[config.mk]
export PLATFORM = ihp-sg13g2
export DESIGN_NAME = led_sel_ctrl
export DESIGN_NICKNAME = d
export VERILOG_FILES = /design/src/rtl/led_sel_ctrl.sv
export SDC_FILE = /design/constraint.sdc
export NUM_CORES = 1
export LEC_CHECK = 0
export BUFFER_PORTS_ARGS = -buffer_cell sg13g2_buf_1
export CAP_MARGIN = 10
export CORE_UTILIZATION = 35
export DETAILED_ROUTE_END_ITERATION = 10
export GPL_ROUTABILITY_DRIVEN = 0
export PLACE_DENSITY_LB_ADDON = 0.15
export SLEW_MARGIN = 20
export SYNTH_ARGS = -nofsm -noshare
export SYNTH_HDL_FRONTEND = slang
export SYNTH_SLANG_ARGS = --single-unit
[constraint.sdc]
create_clock -name clk -period 1 [get_ports clk]
set_input_delay 0.15 -clock clk [delete_from_list [all_inputs] [get_ports clk]]
set_output_delay 0.15 -clock clk [all_outputs]
set_load 0.05 [all_outputs]
[src/rtl/led_sel_ctrl.sv]
// LED select controller: drives one of NUM_LED outputs from a loaded select code,
// with steady, blink, PWM-dim and chase display modes and a global enable gate.
module led_sel_ctrl #(
    parameter int NUM_LED   = 4,
    parameter int SEL_W     = 2,
    parameter int BLINK_DIV = 4,
    parameter int PWM_W     = 4
) (
    input  logic               clk,
    input  logic               rst,
    input  logic [SEL_W-1:0]   dataIn,
    input  logic [1:0]         mode,
    input  logic [PWM_W-1:0]   duty,
    input  logic               load,
    input  logic               ledOn,
    output logic [NUM_LED-1:0] led
);

    localparam int PRE_W = (BLINK_DIV > 2) ? $clog2(BLINK_DIV) : 1;

    typedef enum logic [1:0] {
        MODE_STEADY = 2'd0,
        MODE_BLINK  = 2'd1,
        MODE_DIM    = 2'd2,
        MODE_CHASE  = 2'd3
    } mode_e;

    logic [SEL_W-1:0]   r_sel;
    mode_e              r_mode;
    logic [PWM_W-1:0]   r_duty;
    logic [PRE_W-1:0]   r_pre;
    logic               r_ph;
    logic [SEL_W-1:0]   r_pos;
    logic [PWM_W-1:0]   r_pc;
    logic [NUM_LED-1:0] r_led;

    logic               w_tick;
    logic               w_sel_ok;
    logic               w_load_sel_ok;
    logic               w_bit_on;
    logic [NUM_LED-1:0] w_led_next;

    assign w_tick        = (r_pre == PRE_W'(BLINK_DIV - 1));
    assign w_sel_ok      = (32'(r_sel) < NUM_LED);
    assign w_load_sel_ok = (32'(dataIn) < NUM_LED);

    // Level applied to the selected LED in the non-chase modes.
    always_comb begin
        w_bit_on = 1'b0;
        case (r_mode)
            MODE_STEADY: w_bit_on = 1'b1;
            MODE_BLINK:  w_bit_on = r_ph;
            MODE_DIM:    w_bit_on = (r_pc < r_duty);
            default:     w_bit_on = 1'b0;
        endcase
    end

    genvar gi;
    generate
        for (gi = 0; gi < NUM_LED; gi++) begin : g_led
            assign w_led_next[gi] = ledOn &
                ((r_mode == MODE_CHASE) ? (r_pos == SEL_W'(gi))
                                        : (w_sel_ok & (r_sel == SEL_W'(gi)) & w_bit_on));
        end
    endgenerate

    always_ff @(posedge clk or posedge rst) begin
        if (rst) begin
            r_sel  <= '0;
            r_mode <= MODE_STEADY;
            r_duty <= '0;
            r_pre  <= '0;
            r_ph   <= 1'b1;
            r_pos  <= '0;
            r_pc   <= '0;
            r_led  <= '0;
        end else begin
            r_pc  <= r_pc + PWM_W'(1);
            r_led <= w_led_next;
            // A load restarts the blink/chase timebase and overrides a coincident tick.
            if (load) begin
                r_sel  <= dataIn;
                r_mode <= mode_e'(mode);
                r_duty <= duty;
                r_pre  <= '0;
                r_ph   <= 1'b1;
                r_pos  <= w_load_sel_ok ? dataIn : '0;
            end else if (w_tick) begin
                r_pre <= '0;
                r_ph  <= ~r_ph;
                r_pos <= (r_pos == SEL_W'(NUM_LED - 1)) ? '0 : r_pos + SEL_W'(1);
            end else begin
                r_pre <= r_pre + PRE_W'(1);
            end
        end
    end

    assign led = r_led;

endmodule
==> results of run 1 <==
## worst min-delay path, stage by stage
cell and delay, ns:
buf_1 0.05, nand2_1 0.03, o21ai_1 0.04
## power by group through the flow
stage	clock [W]	sequential (W)	combinational (W)
2_1_floorplan	0	0.00124	0.0000727
3_3_place_gp	0	0.00123	0.000132
3_5_place_dp	0	0.00123	0.000133
4_1_cts	0.000302	0.00121	0.000137
5_1_grt	0.000340	0.00121	0.000151
6_report	0.000287	0.00121	0.000134
## how the worst max path moves through the flow
stage / startpoint / to / slack (ns) / cells after the start
final: r_pc[2]$_DFF_PP0_ / led[2]$_DFF_PP0_ / 0.1 / 7
after global routing: r_pc[2]$_DFF_PP0_ / led[2]$_DFF_PP0_ / 0.0002 / 6
after CTS: r_pc[2]$_DFF_PP0_ / led[2]$_DFF_PP0_ / 0.06 / 6
after detailed placement: r_pc[2]$_DFF_PP0_ / led[3]$_DFF_PP0_ / 0.02 / 5
after global placement: r_pc[2]$_DFF_PP0_ / led[2]$_DFF_PP0_ / 0.05 / 5
after floorplan: r_pc[2]$_DFF_PP0_ / led[1]$_DFF_PP0_ / 0.11 / 5
## cell families (layout without fill, tap and decap cells)
group,Yosys count,in the layout
flip-flops,21,21
AO/OA/AOI/OAI,17,17
XOR/XNOR,7,7
multiplexers,3,3
AND/OR/NAND/NOR,27,27
buffers and inverters,11,41
## cells in the mapped netlist
master    count  area [um2]
dfrbpq_1     21        1030
o21ai_1      13         118
nand2_1      10        72.6
inv_1         9        49.0
nand3_1       7        63.5
nor2_1        5        36.3
xnor2_1       4        58.1
mux2_1        3        54.4
xor2_1        3        43.5
a21oi_1       2        18.1
a221oi_1      2        29.0
buf_1         2        14.5
nand2b_1      2        18.1
or2_1         2        18.1
nand4_1       1        10.9
## timing repair
action                                  4_1_cts  5_1_grt
hold endpoints to repair                      0        0
gates cloned                                  0        0
pin swaps                                     1        0
setup buffers                                 1        2
resized for setup                             0        1
endpoints found under the setup margin        1        4
## flip-flops by register name, indices dropped and copies added, names as in the netlist
signal / flops
r_sel: 2
r_ph: 1
led: 4
r_pc: 4
r_pos: 2
r_pre: 2
r_duty: 4
r_mode: 2
## area by class of cell
cell class / count / area share
clock inverter: 3 / 0.00874
sequential: 21 / 0.551
timing repair buffer: 24 / 0.100
inverter: 9 / 0.0262
multi-input combinational: 54 / 0.289
clock buffer: 5 / 0.0243
## layer usage
layer   up-vias  track usage  wire, um
Metal5        -            0         0
Metal4        0            0        12
Metal3        2       0.0584      1020
Metal2      251       0.0850      1300
Metal1      359            -         -
## through the flow
stage | cell area, um2 | setup slack, ns | std cells | power [W] | hold slack (ns)
finish | 1870 | 0.0973 | 116 | 0.00163 | 0.109
global route | 1870 | 0.000187 | 116 | 0.00170 | 0.0740
CTS | 1850 | 0.0579 | 114 | 0.00165 | 0.0943
detailed placement | 1780 | 0.0198 | 105 | 0.00136 | 0.275
global placement | 1780 | 0.0508 | 105 | 0.00136 | 0.277
floorplan | 1630 | 0.114 | 86 | 0.00132 | 0.246
==> qor.csv, run 1 <==
stage,metric,value,unit
status,outcome,finished clean,
layout,seq_area,1030,um2
floorplanning,die_w,103,um
floorplanning,fp-row-count,17,
logic_synthesis,synth_xor_area_frac,0.0622,
global_route,grt.total_usage,0.0350,
logic_synthesis,synth_area,1630,um2
timing,fin_worst_skew,0.00525,ns
detailed_routing,first_iter_violations,14,
global_route,grt_pass1_vias,638,
critical_path,crit_buf_inv,3,
logic_synthesis,yosys_warnings,1,
layout,diodes,0,
min_path,hold_class,primary input to flop,
placed_design,portBuffers,15,
logic_synthesis,ys_types,15,
cts,insertion_delay,0.19,ns
critical_path,cp_max_fo,4,
layout,postLayoutCoreUtil,0.430,
global_route,grt_start_max_net_pins,9,
critical_path,ff2ff_path_depth,7,
pwr,irDropWorstVdd,4.25,mV
floorplanning,die_area,10700,um2
logic_synthesis,synth.net_count,98,
layout,fin_nets,127,
cts,numCtsBuffers,5,
critical_path,path_delay_family,compound AO/OA/AOI/OAI gates,
min_path,worstHoldStart,duty[3],
detailed_routing,postRouteAntennaNets,0,
cts,clock-sinks,21,
critical_path,path_cells,buf_1 -> inv_1 -> o21ai_1 -> a221oi_1 -> a221oi_1 -> buf_2 -> o21ai_1,
timing,period_minus_slack,0.903,ns
detailed_routing,firstDrtPassIters,2,
pwr,netSwitchingPower,0.000281,W
timing,max_freq,1.11,GHz
min_path,min_delay_path_depth,3,
global_route,antenna_found_initial,0,
floorplanning,die_h,103,um
critical_path,worstPathArrival,0.98,ns
global_route,grt_pass1_wl,3880,um
layout,mostFrequentLayoutCells,"buf_1 (20), dfrbpq_1 (20), o21ai_1 (13)",
logic_synthesis,synthMuxAreaShare,0.0333,
critical_path,slowest_delay,0.21,ns
detailed_routing,avgRoutedWirePerCell,20.1,um
logic_synthesis,synthCells,86,
logic_synthesis,synth_simple_gate_area_frac,0.134,
critical_path,cp.required,1.08,ns
timing,drv_slew,0,
detailed_routing,route.vias.total,612,
pwr,pwr-share-seq,0.742,
timing,fin_crit_sh,0.903,
pwr,power.share.switching,0.172,
pwr,comb_power_share,0.082,
timing,setup_violations,0,
cts,path_clk_slew,0.06,ns
floorplanning,ios,16,
layout,flow.area_growth_from_synthesis,14.4,%
floorplanning,nWellTaps,0,
layout,drive_above_1_share,0.0862,
pwr,p_per_area,873,nW/um2
layout,multi_input_area,541,um2
cts,htreeDepth,2,
timing,fanout_violations,0,
detailed_routing,drc,0,
critical_path,path_class,flop to flop,
cts,hold_buffers,0,
timing,grt_setup_unrepaired,no,
floorplanning,initial_core_util,0.375,
cts,cts_tree,built,
critical_path,crit_path_start_kind,flop,
timing,hold_viol,0,
layout,fillers,277,
min_path,hold_end,r_duty[3]$_DFFE_PP0P_,
placed_design,dp_hpwl,1790,um
critical_path,r2r_start,r_pc[2]$_DFF_PP0_,
pwr,power_leakage,161,nW
pwr,clkPwrFrac,0.176,
pwr,internal_power,0.00135,W
critical_path,r2r_end,led[2]$_DFF_PP0_,
critical_path,cp-end-kind,flop,
timing,setup_tns,0,ns
cts,cts_root_buf,buf_2,
logic_synthesis,yosysSeqAreaShare,0.630,
critical_path,slowest_stage,dfrbpq_2,
run,max_cap_violations,0,
logic_synthesis,synth-compound-area-share,0.101,
critical_path,r2r_setup_slack,0.1,ns
detailed_routing,wl,2330,um
cts,clk_path_buf_depth,2,
logic_synthesis,synth_comb_area_leader,simple AND/OR/NAND/NOR gates,
floorplanning,core_area,4350,um2
timing,maxSlewHeadroom,0.911,
global_route,grt_overflow,0,
logic_synthesis,avgSynthCellArea,19.0,um2
timing,worstMarginPinSlew,0.223,ns
logic_synthesis,synth-seq-cells,21,
detailed_routing,via_per_inst,5.28,
(Power assumes the default switching activity.)
==> run 2: changes to the inputs <==
Clock period 1 ns to 1.1 ns, I/O delays scaled along.
==> run 2 against run 1 <==
Compared with the run above:
- fmax shrank 8.0%
- utilization shrank 0.75 points
- critical path depth shrank 1
- non-clock buffer count shrank 3
- power shrank 8.8%
- register-to-register slack gained 0.02 ns
- count of clock-buffer cells in the layout is the same
- clock skew is essentially flat
- global-route usage grew 0.18 points
- die area is the same
- routed wire length grew 6.7%
- critical path type unchanged
==> qor.csv, run 2 (same netlist as run 1, synthesis figures left out) <==
stage,metric,value,unit,change
status,outcome,finished clean,,unchanged
cts,clk_path_buf_depth,2,,unchanged
layout,fin_nets,124,,was 127
min_path,worstHoldStart,duty[3],,unchanged
pwr,power_leakage,161,nW,about the same
global_route,grt.total_usage,0.0368,,was 0.0350
timing,drv_slew,0,,unchanged
detailed_routing,route.vias.total,638,,was 612
critical_path,r2r_start,r_pc[2]$_DFF_PP0_,,unchanged
timing,setup_tns,0,ns,unchanged
placed_design,place_area,1770,um2,was 1780 um2
placed_design,portBuffers,15,,unchanged
cts,cts_tree,built,,unchanged
min_path,hold_class,primary input to flop,,unchanged
global_route,grt_pass1_vias,665,,was 638
layout,instances_no_fill,113,,was 116
detailed_routing,first_iter_violations,40,,was 14
critical_path,path_class,flop to flop,,unchanged
layout,fin_area,1840,um2,was 1870 um2
global_route,antenna_found_initial,0,,unchanged
floorplanning,die_w,103,um,unchanged
floorplanning,initial_core_util,0.375,,unchanged
layout,flow.area_growth_from_synthesis,12.4,%,was 14.4%
cts,clock-sinks,21,,unchanged
floorplanning,ios,16,,unchanged
detailed_routing,firstDrtPassIters,4,,was 2
run,max_cap_violations,0,,unchanged
timing,fanout_violations,0,,unchanged
floorplanning,die_h,103,um,unchanged
placed_design,dp_hpwl,1930,um,was 1790 um
timing,max_freq,1.02,GHz,was 1.11 GHz
detailed_routing,drc,0,,unchanged
pwr,irDropWorstVdd,5.08,mV,was 4.25 mV
floorplanning,fp-row-count,17,,unchanged
layout,layout_commonest_cell,dfrbpq_1,,
cts,htreeDepth,2,,unchanged
timing,setup_violations,0,,unchanged
detailed_routing,postRouteAntennaNets,0,,unchanged
detailed_routing,wl,2490,um,was 2330 um
critical_path,crit_start,r_pc[2]$_DFF_PP0_,,unchanged
timing,holdWs,0.117,ns,was 0.109 ns
critical_path,cp.required,1.18,ns,was 1.08 ns
layout,mostFrequentLayoutCells,"dfrbpq_1 (21), buf_1 (19), o21ai_1 (13)",,"was buf_1 (20), dfrbpq_1 (20), o21ai_1 (13)"
cts,hold_buffers,0,,unchanged
cts,insertion_delay,0.20,ns,was 0.19 ns
critical_path,worstPathArrival,1.06,ns,was 0.98 ns
timing,period_minus_slack,0.981,ns,was 0.903 ns
pwr,p_per_area,810,nW/um2,was 873 nW/um2
timing,hold_viol,0,,unchanged
global_route,grt_start_max_net_pins,9,,unchanged
critical_path,crit_path_start_kind,flop,,unchanged
timing,grt_setup_unrepaired,no,,unchanged
timing,maxSlewHeadroom,0.912,,was 0.911
critical_path,cp_max_fo,4,,unchanged
placed_design,dp.cells,104,,was 105
layout,diodes,0,,unchanged
cts,path_clk_slew,0.06,ns,about the same
layout,postLayoutCoreUtil,0.422,,was 0.430
floorplanning,core_area,4350,um2,unchanged
floorplanning,die_area,10700,um2,unchanged
global_route,grt_overflow,0,,unchanged
floorplanning,nWellTaps,0,,unchanged
timing,worstMarginPinSlew,0.220,ns,was 0.223 ns
layout,drive_above_1_share,0.0619,,was 0.0862
detailed_routing,via_per_inst,5.65,,was 5.28
timing,fin_crit_sh,0.892,,was 0.903
global_route,grt_pass1_wl,4020,um,was 3880 um
cts,numCtsBuffers,5,,unchanged
detailed_routing,avgRoutedWirePerCell,22.0,um,was 20.1 um
cts,cts_root_buf,buf_2,,unchanged
critical_path,cp-end-kind,flop,,unchanged
timing,fin_worst_skew,0.00553,ns,was 0.00525 ns
[run 2: changes by cell type in the layout (fill, tap and decap cells not counted)]
cell	delta
dfrbpq_1	+1
dfrbpq_2	-1
buf_4	-1
buf_1	-1
buf_2	-1
[run 2: where the power goes]
part           switching (W)  internal [W]
clock               0.000167     0.0000990
combinational      0.0000758     0.0000454
sequential         0.0000210       0.00108
total               0.000264       0.00122
[run 2: path summary, 6_finish.rpt]
kind / depth (start not counted) / slack [ns] / end
setup / recovery: 6 / 0.12 / led[2]$_DFF_PP0_
hold / removal: 3 / 0.12 / r_duty[3]$_DFFE_PP0P_
min in group asynchronous: 2 / 0.29 / r_pre[0]$_DFF_PP0_
max in group asynchronous: 3 / 0.59 / r_pos[1]$_DFFE_PP0P_
setup reg to reg: 6 / 0.12 / led[2]$_DFF_PP0_
hold reg to reg: 2 / 0.29 / led[2]$_DFF_PP0_
[run 2: final cells by class]
class                      instances  area (um2)
fill                             286        2510
sequential                        21        1030
multi-input combinational         54         541
timing repair buffer              21         156
inverter                           9        49.0
clock buffer                       5        45.4
clock inverter                     3        16.3
[run 2: per-layer routing]
layer   share of wire  track usage  wire [um]
Metal3           0.44       0.0618       1090
Metal4          0.028            0         70
Metal5         0.0012            0          3
Metal2           0.53       0.0887       1320
[run 2: through the flow]
| step | setup slack [ns] | total power [W] |
|---|---|---|
| finish | 0.119 | 0.00149 |
| global route | 0.0602 | 0.00155 |
| CTS | 0.0873 | 0.00150 |
| detailed placement | 0.105 | 0.00124 |
| global placement | 0.156 | 0.00123 |
| floorplan | 0.214 | 0.00120 |
[run 2: timing repair]
| action | in CTS | in global routing |
|---|---|---|
| endpoints found under the setup margin | 0 | 3 |
| endpoints found under the hold margin | 0 | 0 |
| resized for setup | 0 | 0 |
| setup buffers | 0 | 1 |
[run 2: worst max-delay path, cell delays in order (launching register included)]
cell,delay [ns]
dfrbpq_1,0.24
nand2b_1,0.10
a21oi_1,0.06
or2_1,0.11
a221oi_1,0.15
buf_2,0.14
o21ai_1,0.07
